<file path="config.mk">
export PLATFORM = asap7
export DESIGN_NAME = seq_detect_param
export DESIGN_NICKNAME = d
export VERILOG_FILES = /design/src/rtl/seq_detect_param.sv
export SDC_FILE = /design/constraint.sdc
export NUM_CORES = 1
export LEC_CHECK = 0
export ABC_CLOCK_PERIOD_IN_PS = 270
export BUFFER_PORTS_ARGS = -buffer_cell BUFx4_ASAP7_75t_R
export CORE_ASPECT_RATIO = 0.9
export CORE_MARGIN = 1.2
export CORE_UTILIZATION = 40
export CORNER = TC
export DETAILED_ROUTE_END_ITERATION = 10
export SYNTH_ARGS = -nofsm -noshare
export SYNTH_HDL_FRONTEND = slang
export SYNTH_SLANG_ARGS = --single-unit
</file>
<file path="constraint.sdc">
# times in ps, capacitances in fF
create_clock -name clk -period 270 [get_ports clk]
set_input_delay 54 -clock clk [delete_from_list [all_inputs] [get_ports clk]]
set_output_delay 54 -clock clk [all_outputs]
set_load 1 [all_outputs]
</file>
<file path="src/rtl/seq_detect_param.sv">
// rtl/seq_detect_param.sv - parameterised serial pattern detector with registered flag and match counter
// Optional match counter is built only when SEQ_DETECT_CNT_EN is defined; otherwise match_cnt is tied to 0.
module seq_detect_param #(
    parameter int             PAT_W       = 4,
    parameter logic [PAT_W-1:0] DEFAULT_PAT = 4'b1011,
    parameter bit             OVERLAP     = 1'b1,
    parameter int             CNT_W       = 8
) (
    input  logic             clk,
    input  logic             reset,
    input  logic             data,
    input  logic             valid,
    input  logic             load,
    input  logic [PAT_W-1:0] pat_in,
    output logic             flag,
    output logic [CNT_W-1:0] match_cnt
);

    localparam int FILL_W = $clog2(PAT_W + 1);
    localparam logic [FILL_W-1:0] FULL = FILL_W'(PAT_W);

    logic [PAT_W-1:0]  pattern;
    // Only the youngest PAT_W-1 bits are kept; the oldest falls out at the next shift anyway.
    logic [PAT_W-2:0]  hist;
    logic [PAT_W-1:0]  hist_nxt;
    logic [FILL_W-1:0] fill;
    logic [FILL_W-1:0] fill_inc;
    logic              match;

    always_comb begin
        hist_nxt = {hist, data};
        fill_inc = (fill == FULL) ? fill : fill + FILL_W'(1);
        match    = (hist_nxt == pattern) && (fill_inc == FULL);
    end

    always_ff @(posedge clk or posedge reset) begin
        if (reset) begin
            pattern <= DEFAULT_PAT;
            hist    <= '0;
            fill    <= '0;
            flag    <= 1'b0;
        end else if (load) begin
            pattern <= pat_in;
            hist    <= '0;
            fill    <= '0;
            flag    <= 1'b0;
        end else if (valid) begin
            hist <= hist_nxt[PAT_W-2:0];
            // Non-overlapping mode demands a full fresh window after every hit.
            fill <= (match && (OVERLAP == 1'b0)) ? '0 : fill_inc;
            flag <= match;
        end else begin
            flag <= 1'b0;
        end
    end

`ifdef SEQ_DETECT_CNT_EN
    always_ff @(posedge clk or posedge reset) begin
        if (reset) begin
            match_cnt <= '0;
        end else if (load) begin
            match_cnt <= '0;
        end else if (valid && match && (match_cnt != {CNT_W{1'b1}})) begin
            match_cnt <= match_cnt + CNT_W'(1);
        end
    end
`else
    assign match_cnt = '0;
`endif

endmodule

</file>
After elaboration in Yosys (flattened, before gate mapping)
Cells that the tools add are included.

word-level totals
  bits in registers = 11
  input bits = 9

operators by class
  add/subtract/negate cells = 1
  equality and inequality tests = 3
  multiplexer cells = 7
  reduce and logical (&&, ||, !) cells = 2

operator list
  cell                                          number
  2-to-1 mux 3 bit                              5
  equality test 3 bit (second input constant)   2
  equality test 4 bit                           1
  adder 3 x 1 -> 3 bit (second input constant)  1
  2-to-1 mux 1 bit                              2
  nonzero test 2 bit                            1
  logical AND 1 bit                             1

Depth between registers and ports, before layout
Gate-level depths: netlist of the first run.

  depth in word-level cells = 6
  mapped depth = 4

Worst setup path before layout of the first run
No wires, ideal clock.

  kind = register to register
  start = reg fill[1]
  end = reg flag
  setup time = 22.1 ps
  arrival = 164.9 ps
  required time = 247.9 ps
  path slack = 83.0 ps
  stages on the path, launching flop included = 4
  path buffers = 0
  period minus slack after synthesis = 187.0 ps
  path through = DFFASRHQNx1 > OR3x1 > AND4x1 > AND5x2

between the ends
  cells in the longest elaborated chain, start to end = 6

ends and longest elaborated chain
  what                                                         RTL line  text
  from (decl)                                                  26        logic [FILL_W-1:0] fill;
  from (signal assigned)                                       50        fill <= (match && (OVERLAP == 1'b0)) ? '0 : fill_inc;
  adder 3 x 1 -> 3 bit or equality test 3 bit (tied branches)  32        fill_inc = (fill == FULL) ? fill : fill + FILL_W'(1);
  2-to-1 mux 3 bit (*)                                         32
  equality test 3 bit (*)                                      33        match = (hist_nxt == pattern) && (fill_inc == FULL);
  logical AND 1 bit (*)                                        33
  2-to-1 mux 1 bit (*)                                         47        end else if (valid) begin
  2-to-1 mux 1 bit (*)                                         42        end else if (load) begin
  to (signal assigned)                                         51        flag <= match;
  to (decl)                                                    15        output logic flag,

Mark *: on every way between the ends. The rest lies on a longest branch, timed or not.
A chain may end at the register's enable or synchronous reset.

Final worst setup path of the first run
  start = reg fill[0]
  end = reg flag

The elaborated chain is that of the path after synthesis.

==> run summary, run 1 <==
The mean area per synthesized cell is 0.146 µm². The global-route wire length before repair came out at 248 µm. The height of the chip is 6.95 µm. TritonCTS built the clock tree. The starting DRC count in detailed routing is 18. The combined global-route utilization of all metal layers is 3.75%. The transition time at the pin with the least slew margin came out at 102 ps. The number of buffers inserted by post-CTS setup repair came out at 0.

The data required time of the critical path is 295 ps. The share of the synthesized area in the top cell type came out at 45.3%. The largest total area in the synthesized netlist belongs to DFFASRHQNx1_ASAP7_75t_R. After synthesis the netlist holds a flip-flop and latch count of 11. The H-tree depth came out at 1. The routed length per placed instance is 1.19 µm. Clock tree synthesis inserted a total of 3 buffers. The number of buffers and inverters on the critical path is 0. The power after layout is 0.0944 mW.

The core region area came out at 21.5 µm². The clock net sink count came out at 11. The number of buffers inserted for hold repair after clock tree synthesis is 0. In the final timing run, aggregate negative setup slack is 0 ps. The tightest slew margin relative to the limit came out at 68.0%. The initial core utilization is 42.9%.

The power per cell area came out at 8360 nW/µm². Compared with the post-synthesis result, the final layout area differs by 22.6%. The total via count in the routed design came out at 538.

The worst setup path is captured at a register. The final critical path takes up 73.5% of the cycle. The clock-pin slew on the worst setup and hold paths is 21 ps.

Broken down by cell family, the worst path's largest delay share belongs to flip-flops. After legalization and detailed placement, the total HPWL measured 109 µm. The worst supply voltage drop on vdd is 2430 µV. The detailed-route wire length is 137 µm.

The fraction of layout cells with a size suffix above 1 is 37.3%. STA classifies the critical path startpoint as a register. The worst setup path is of the reg -> reg kind.

For this run, the number of Yosys warnings is 1. The worst hold margin came out at 28.5 ps. Subtracting the final worst setup slack from the clock period gives 199 ps. In this run the clock root is driven by a BUFx2_ASAP7_75t_R. The top achievable clock speed came out at 5.04 GHz. The library cells used most frequently in the layout, excluding fill and tap cells, are 11 x DFFASRHQNx1_ASAP7_75t_R, 11 x TIEHIx1_ASAP7_75t_R, 9 x BUFx4_ASAP7_75t_R, 8 x TIELOx1_ASAP7_75t_R, 7 x NAND2x1_ASAP7_75t_R. The static leakage power is 6.58 nW. The antenna diode count is 0. The final hold violation count is 0.

Entering global routing, the biggest net connects 13 pins. Along the worst path, the maximum fanout reaches 7. The number of I/O port buffers came out at 9. The later-pin clock latency in the skew report came out at 40 ps.

The largest stage delay on the critical path came out at 86 ps. The via count of the first global-routing pass is 575. For the worst setup path, the data arrival time is 223 ps. The floorplan step defined a die boundary enclosing 51.9 µm².

For the final database, setup skew stands at 2.29 ps. The die outline width is 7.46 µm. After floorplanning, the core was divided into 16 placement rows.

The setup slack on the worst flop-to-flop path came out at 71 ps. The max-cap check violation count came out at 0. The critical path goes through OAI21x1, AND4x1, AND5x2. Yosys attributes the largest share of cell area to DFFASRHQNx1_ASAP7_75t_R 45%, BUFx2_ASAP7_75t_R 7.1%, NAND2x1_ASAP7_75t_R 6.6%, OA21x2_ASAP7_75t_R 6.6%, XNOR2x2_ASAP7_75t_R 5.2%. The count of fill cells added during filler insertion came out at 127. The remaining antenna violation count is 0.

The number of I/O pins came out at 18. The routability congestion estimate from global placement came out at 0.449. The detail-routed via count per cell is 4.68.

The final global-route overflow total is 0. The share of the yosys chip area belonging to registers is 45.3%. The slowest stage of the critical path belongs to the cell DFFASRHQNx1_ASAP7_75t_R. The net count of the finished layout is 93.

The mapped cell area is 9.22 µm². Setup repair after global routing left no endpoint under its margin. The final count of pins violating max slew came to 0. The number of standard cells after synthesis is 63. The maximum clock path buffer count came out at 2.

After clock tree synthesis, the repair step resized 0 gates. The number of different library cells in the post-synthesis netlist came out at 20. The path category of the worst min-delay check is in -> reg. The number of DRC violations after detailed routing came out at 0. The total of endpoints with negative setup slack in the final report came out at 0. The flow ran to the end, and the final reports show no timing, DRC or antenna violations. The count of TritonRoute iterations in the first routing pass came out at 2.
==> cells by family (layout without fill, tap and decap cells) <==
kind of cell,after synthesis,count (layout),share of synthesized area [%]
AO/OA/AOI/OAI,14,14,17.7
XOR/XNOR,4,4,6.96
buffers and inverters,17,20,12.5
flip-flops,11,11,45.3
other,2,19,0.949
AND/OR/NAND/NOR,15,15,16.6
==> power by group <==
part	internal, mW	switching [mW]	leakage, nW
Combinational	0.0122	0.00973	4.49
Clock	0.0150	0.0158	0.273
Sequential	0.0381	0.00367	1.82
==> per-stage QoR <==
step                      worst slack [ps]  instances  instance area, µm²  util, %
after floorplan                       83.0         80                9.96        -
after global placement                72.5        111                11.0     51.3
after detailed placement              70.4        111                11.0     51.3
after CTS                             71.2        115                11.3     52.6
after global routing                  66.0        115                11.3     52.6
final                                 71.4        115                11.3     52.6
==> Yosys cell counts <==
| library cell | instances |
|---|---|
| BUFx3_ASAP7_75t_R | 1 |
| TIEHIx1_ASAP7_75t_R | 1 |
| NAND2x1_ASAP7_75t_R | 7 |
| OAI21x1_ASAP7_75t_R | 2 |
| BUFx6f_ASAP7_75t_R | 1 |
| DFFASRHQNx1_ASAP7_75t_R | 11 |
| XNOR2x2_ASAP7_75t_R | 3 |
| AND2x2_ASAP7_75t_R | 3 |
| OA21x2_ASAP7_75t_R | 6 |
| TIELOx1_ASAP7_75t_R | 1 |
| NOR2x1_ASAP7_75t_R | 2 |
| OA211x2_ASAP7_75t_R | 3 |
| AND5x2_ASAP7_75t_R | 1 |
| AO21x1_ASAP7_75t_R | 1 |
| INVx1_ASAP7_75t_R | 6 |
| BUFx2_ASAP7_75t_R | 9 |
| OR3x1_ASAP7_75t_R | 1 |
| XOR2x2_ASAP7_75t_R | 1 |
| AND4x1_ASAP7_75t_R | 1 |
| AOI211x1_ASAP7_75t_R | 2 |
==> metal layers <==
metal	track usage (%)	wire [µm]
M7	0	0
M6	0	0
M5	2.99	13
M4	1.79	8
M3	6.53	60
M2	7.39	55
==> worst paths after layout <==
| kind | start | depth (start not counted) | to |
|---|---|---|---|
| max | fill[0] | 3 | flag |
| min | load | 2 | fill[1] |
| max reg2reg | fill[0] | 3 | flag |
| min reg2reg | pattern[3] | 2 | pattern[3] |
| max in group asynchronous | reset | 2 | pattern[1] |
| min in group asynchronous | reset | 2 | fill[2] |
==> worst reg2reg max path, delay by kind of cell (launching register included) <==
kind	cells	stage delay, ps
flops	1	86
compound gates	1	22
simple gates	2	75
==> sequential cells by signal (all words and copies together) (netlist names) <==
name,cells
pattern,4
flag,1
fill,3
hist,3
==> cell type report <==
cell class	count	area, µm²	area share, %
well taps	32	0.933	8.26
clock buffers	4	0.292	2.58
flip-flops and latches	11	4.17	36.9
tie cells	19	0.831	7.35
repair buffers	10	1.01	8.90
multi-input cells	33	3.81	33.7
inverters	6	0.262	2.32
No activity file was read; power rests on OpenSTA's default activity.
==> run 2, diff against run 1 <==
- ABC_CLOCK_PERIOD_IN_PS: 270 -> 200
- clock period: 270 -> 200 ps (I/O delays scaled with it)
==> run 2 against run 1 <==
  * Final cell count rose by 2.6%
  * Global-route usage fell by 0.067 points
  * Final area rose by 3.5%
  * Worst setup slack got worse by 66 ps
  * Clock skew rose by 0.61 ps
  * Critical path depth did not move
  * Non-clock buffer count rose by 3
  * Utilization rose by 1.8 points
  * Clock power rose by 94%
  * Combinational power rose by 47%
  * Die area did not move
  * Critical path type unchanged
  * Critical endpoint unchanged
  * Largest cell class unchanged
==> run summary, run 2 (same netlist as run 1, synthesis figures left out) <==
The area of the die came out at 51.9 µm² (unchanged). The height of the chip is 6.95 µm (unchanged). The number of buffers inserted for hold repair after clock tree synthesis came out at 0 (unchanged). The worst register-to-register path begins at fill[0]. The fraction of layout cells with a size suffix above 1 came out at 39.5% (+2.2 points). The maximum fanout count along the critical path is 6 (-1).

The count of fill cells added during filler insertion is 122 (-3.9%). Setup repair after global routing left no endpoint under its margin. The number of placed cells counting well taps is 113 (+1.8%). The starting DRC count in detailed routing is 2 (-16). The clock net sink count was 11 (unchanged).

The static leakage power came to 7.21 nW (+9.5%). The endpoint kind of the worst setup timing path is a register. The final global-route overflow total is 0 (unchanged).

The total negative setup slack is 0 ps (unchanged). STA classifies the critical path startpoint as a register. The transition time at the pin with the least slew margin came out at 104 ps (+1.57 ps). The later-pin clock latency in the skew report is 41 ps (about the same). The power per cell area is 12600 nW/µm² (+51%).

The flow ran to the end, and the final reports show no timing, DRC or antenna violations. The count of placed standard cells in the final layout, fillers left out is 118 (+2.6%). The TritonCTS clock tree is built.

The total non-filler cell area in the finished layout came to 11.7 µm² (+3.5%). The tightest slew margin relative to the limit is 67.5% (-0.49 points). The final count of pins violating max slew is 0 (unchanged). The instance count along the most critical hold path was 2 (unchanged). The routed length per placed instance was 1.19 µm (+0.30%).

The final hold violation count came to 0 (unchanged). The detailed-route wire length came out at 141 µm (+2.9%). The detail-routed via count per cell is 4.84 (+3.4%). The setup slack on the worst flop-to-flop path came out at 5 ps (-66 ps). The total via count in the routed design came out at 571 (+6.1%). The number of DRC violations after detailed routing came out at 0 (unchanged). The sequential cell area came to 4.17 µm² (unchanged). The post-cts resize count came to 0 (unchanged).

The global-route wire length before repair is 240 µm (-3.2%). The largest stage delay on the critical path came out at 80 ps (-6 ps). The critical-path cell with the highest stage delay is DFFASRHQNx1_ASAP7_75t_R. The top achievable clock speed came out at 5.13 GHz (+1.8%).

The multi-input combinational cell area is 3.81 µm² (unchanged). The largest register by flop count is pattern. The number of placement rows is 16 (unchanged).

The placed instance area was 11.2 µm² (+1.6%). The critical path starts at fill[0]. The most critical setup path has its endpoint at flag.

The count of nets after finishing came out at 96 (+3.2%). Leaving out fill and tap cells, the most frequent cells in the layout are 11 x DFFASRHQNx1_ASAP7_75t_R, 11 x TIEHIx1_ASAP7_75t_R, 9 x BUFx4_ASAP7_75t_R, 8 x TIELOx1_ASAP7_75t_R, 7 x NAND2x1_ASAP7_75t_R. The cell count of the worst reg-to-reg path is 3 (unchanged).

The number of clock buffers inserted by TritonCTS is 3 (unchanged). The die outline width is 7.46 µm (unchanged). The critical path arrival is 219 ps (-4 ps). The routability congestion estimate from global placement came out at 0.447 (-0.65%).

The total of endpoints with negative setup slack in the final report was 0 (unchanged). The worst hold margin came to 13.5 ps (-15.0 ps). The via count of the first global-routing pass is 563 (-2.1%). The cell sitting at the root of the clock tree is a BUFx2_ASAP7_75t_R.

The worst supply voltage drop on vdd came out at 3550 µV (+46%). The number of I/O pins is 18 (unchanged). The antenna diode count came out at 0 (unchanged). The H-tree depth is 1 (unchanged). The count of TritonRoute iterations in the first routing pass came out at 2 (unchanged). The max-cap check violation count came out at 0 (unchanged). The area added between synthesis and finish came out at 26.9%. The initial core utilization is 42.9% (unchanged). The minimum period implied by the final worst setup slack is 195 ps (-3.53 ps). The maximum number of pins on one net before global-route repair is 13 (unchanged). The min-delay analysis places its worst path in the category in -> reg. The remaining antenna violation count was 0 (unchanged). The combined global-route utilization of all metal layers came to 3.68% (-0.067 points). In the final layout, the registers with the most flip-flops are pattern: 4 flops, fill: 3 flops, hist: 3 flops.

The number of I/O port buffers is 9 (unchanged). The worst setup path is of the reg -> reg kind. The source of the worst hold timing path is load. The data required time of the critical path came out at 224 ps (-70 ps). The power after layout is 0.148 mW (+56%). The clock skew after layout is 2.90 ps (+0.611 ps). The core region area came to 21.5 µm² (unchanged). The number of buffers inserted by post-CTS setup repair came to 0 (unchanged). The post-route fraction of the period consumed by the critical path is 97.5% (+24 points). The signal on the critical path passes through OR3x1, AND4x1, AND5x2. The HPWL reported at the end of detailed placement came out at 108 µm (-0.82%). The end of the worst register-to-register path is flag. The maximum clock path buffer count was 2 (unchanged). The clock-pin slew on the worst setup and hold paths is 22 ps (about the same). The number of flip-flops under the largest register name is 4 (unchanged).
run 2: cell types whose count changed in the layout (fill, tap and decap cells not counted), sizes merged:
cell and delta:
BUF +3
run 2: stage by stage:
| stage | utilization (%) | worst slack (ps) |
|---|---|---|
| global route | 54.5 | 0.0176 |
| global placement | 52.1 | 6.29 |
| floorplan | - | 13.0 |
| CTS | 54.1 | 2.98 |
| finish | 54.5 | 4.97 |
| detailed placement | 52.1 | 3.68 |
run 2: worst min-delay path by stage:
stage               to  slack (ps)
2_1_floorplan  fill[0]          36
3_3_place_gp   fill[1]          61
3_5_place_dp   fill[1]          61
4_1_cts        fill[1]          13
5_1_grt        fill[1]          12
6_report       fill[1]          14
run 2: layer usage:
metal,global-route usage (%),routed length [µm]
M5,3.16,12
M7,0,0
M2,7.19,58
M6,0,0
M4,1.40,6
M3,6.59,63
run 2: area by class of cell:
type                    instances  area share [%]
multi-input cells              33            32.5
repair buffers                 13            10.8
flip-flops and latches         11            35.7
tie cells                      19            7.11
clock buffers                   4            3.62
well taps                      32            7.98
inverters                       6            2.24
run 2: critical path, delay by kind of cell, from the launching register on:
kind             cells  cell delay (ps)
DFF                  1               80
and+or+nand+nor      3               98
run 2: report_power, final:
group	internal [mW]	total, mW	switching [mW]
sequential	0.0513	0.0559	0.00461
combinational	0.0181	0.0321	0.0140
clock	0.0362	0.0597	0.0235
total	0.106	0.148	0.0421
==> run 3, diff against run 2 <==
- CTS_BUF_LIST: default -> BUFx4_ASAP7_75t_R BUFx8_ASAP7_75t_R
- SETUP_SLACK_MARGIN: default -> 40.0
==> run 3 against run 2 <==
  * Die area unchanged
  * Via count decreased by 3.5%
  * Utilization increased by 0.41 points
  * Fmax increased by 2.2%
  * Sequential power increased by 0.9%
==> run summary, run 3 (same netlist as run 1, synthesis figures left out) <==
The run finished with clean final reports. The antenna diode count is 0 (unchanged). The fraction of layout cells with a size suffix above 1 came out at 40.2% (+0.70 points). The number of DRC violations after detailed routing is 0 (unchanged).

The later-pin clock latency in the skew report is 48 ps (+7 ps). The data required time of the critical path is 230 ps (+6 ps). The max-cap check violation count was 0 (unchanged). The routability congestion estimate from global placement came to 0.463 (+3.8%). The power per cell area is 12400 nW/µm² (-2.2%).

The count of nets after finishing is 97 (+1.0%). The clock net sink count was 11 (unchanged). The critical-path cell with the highest stage delay is DFFASRHQNx1_ASAP7_75t_R. The largest stage delay on the critical path was 79 ps (about the same). The count of TritonRoute iterations in the first routing pass came out at 2 (unchanged).

The relative contribution of combinational cells to total power is 22.3% (+0.6 points). The TritonCTS clock tree is built. The detail-routed via count per cell came out at 4.63 (-4.3%).

The final count of pins violating max slew came out at 0 (unchanged). The net switching power came out at 0.0397 mW (-5.5%). Setup repair after global routing could not meet its margin everywhere. The number of I/O pins was 18 (unchanged). The clock skew after layout came out at 1.72 ps (-1.18 ps). The number of I/O port buffers is 9 (unchanged).

The largest registers in the layout are pattern: 4 flops, fill: 3 flops, hist: 3 flops. The clock network fraction of design power came to 39.0% (-1.4 points). The total via count in the routed design came out at 551 (-3.5%).

The clock-pin slew on the worst setup and hold paths is 15 ps (-6 ps). The core region area came out at 21.5 µm² (unchanged). The part of the power in registers came out at 38.8% (+0.9 points). The global-route wire length before repair was 259 µm (+7.9%). The net switching share of the total power came out at 27.3% (-1.2 points). The H-tree depth came out at 1 (unchanged). Traced cell by cell, the critical path runs through OR3x1, AND4x1, AND5x2. The total negative setup slack is 0 ps (unchanged).

The number of buffers inserted for hold repair after clock tree synthesis is 0 (unchanged). The maximum number of pins on one net before global-route repair came out at 13 (unchanged). The number of flip-flops under the largest register name came out at 4 (unchanged). The HPWL reported at the end of detailed placement came out at 115 µm (+6.2%).

The post-route fraction of the period consumed by the critical path came out at 95.4% (-2.1 points). The number of placed cells counting well taps came out at 113 (unchanged). The register with the most flip-flops in the final layout is pattern. The transition time at the pin with the least slew margin is 76.9 ps (-26.9 ps).

The most frequent standard cell in the layout excluding fill and tap cells is BUFx4_ASAP7_75t_R. The number of clock buffers inserted by TritonCTS is 3 (unchanged). The top achievable clock speed is 5.24 GHz (+2.2%).

The number of placement rows came to 16 (unchanged). The routed length per placed instance was 1.18 µm (-1.5%). The design internal power was 0.106 mW (+0.17%). The die outline width is 7.46 µm (unchanged). The height of the chip was 6.95 µm (unchanged).

The combined global-route utilization of all metal layers is 4.09% (+0.41 points). The total of endpoints with negative setup slack in the final report came out at 0 (unchanged). The tightest slew margin relative to the limit is 76.0% (+8.4 points). The area of the die came out at 51.9 µm² (unchanged). The count of placed standard cells in the final layout, fillers left out is 119 (+0.85%). The worst supply voltage drop on vdd came out at 3620 µV (+2.0%). The static leakage power is 7.31 nW (+1.4%). Leaving out fill and tap cells, the most frequent cells in the layout are 12 x BUFx4_ASAP7_75t_R, 11 x DFFASRHQNx1_ASAP7_75t_R, 11 x TIEHIx1_ASAP7_75t_R, 8 x TIELOx1_ASAP7_75t_R, 7 x NAND2x1_ASAP7_75t_R. The worst setup path is launched from a register. The final global-route overflow total came to 0 (unchanged). The setup path with the least slack is of type reg -> reg. The starting DRC count in detailed routing is 4 (+2). The count of fill cells added during filler insertion came out at 122 (unchanged). The final hold violation count is 0 (unchanged). CTS placed an instance of BUFx4_ASAP7_75t_R at the clock tree root. The maximum clock path buffer count is 2 (unchanged). The worst setup path is captured at a register. The remaining antenna violation count was 0 (unchanged). The maximum fanout count along the critical path came to 7 (+1).

The path category of the worst min-delay check is in -> reg. The minimum period implied by the final worst setup slack came out at 191 ps (-4.22 ps). The area added between synthesis and finish came out at 27.8%. The critical path arrival is 221 ps (about the same). The detailed-route wire length is 140 µm (-0.71%). The via count of the first global-routing pass is 583 (+3.6%). The initial core utilization came out at 42.9% (unchanged).
## run 3: area by class of cell
| type | instances | area (µm²) | area share [%] |
|---|---|---|---|
| clock buffer | 4 | 0.408 | 3.47 |
| inverter | 6 | 0.262 | 2.23 |
| multi-input combinational | 33 | 3.81 | 32.3 |
| sequential | 11 | 4.17 | 35.4 |
| tap | 32 | 0.933 | 7.92 |
| tie | 19 | 0.831 | 7.05 |
| timing repair buffer | 14 | 1.37 | 11.6 |
## run 3: timing repair
item	in CTS	in global routing
pin swaps	1	2
setup buffers	1	1
resized for setup	1	0
endpoints found under the setup margin	3	4
endpoints found under the hold margin	0	0
cloned	0	0
## run 3: power groups by stage
stage               Clock, mW  Sequential (mW)  Combinational [mW]
global placement            0           0.0575              0.0306
floorplan                   0           0.0564              0.0282
finish                 0.0567           0.0564              0.0324
global route           0.0609           0.0569              0.0345
CTS                    0.0577           0.0565              0.0315
detailed placement          0           0.0576              0.0306
## run 3: path summary, 6_finish.rpt
path / start / end / slack, ps / cells past startpoint
hold reg to reg: pattern[0] / pattern[0] / 72 / 2
max in group asynchronous: reset / flag / 128 / 3
setup reg to reg: fill[0] / flag / 9 / 3
hold / removal: load / fill[1] / 9 / 2
setup / recovery: fill[0] / flag / 9 / 3
min in group asynchronous: reset / hist[1] / 13 / 2
## run 3: stage by stage
step	hold WS, ps	instance area (µm²)	setup slack, ps	power [mW]	utilization (%)
final	8.81	11.8	9.19	0.146	54.9
after global routing	7.41	11.8	2.43	0.152	54.9
after CTS	8.47	11.7	8.14	0.146	54.5
after detailed placement	61.2	11.2	4.36	0.0882	52.1
after global placement	60.5	11.2	6.63	0.0881	52.1
after floorplan	35.5	9.96	17.7	0.0846	-
## run 3: worst max-delay path: cells and delay by family (launching register included)
| kind | cells | cell delay [ps] |
|---|---|---|
| and+or+nand+nor | 3 | 93 |
| DFF | 1 | 79 |
## run 3: per-layer routing
metal	wire, µm	global-route usage [%]	vias to the layer above
M2	49	7.60	282
M6	0	0	0
M1	-	-	223
M3	62	6.95	33
M5	11	2.67	0
M7	0	0	-
M4	17	3.27	13
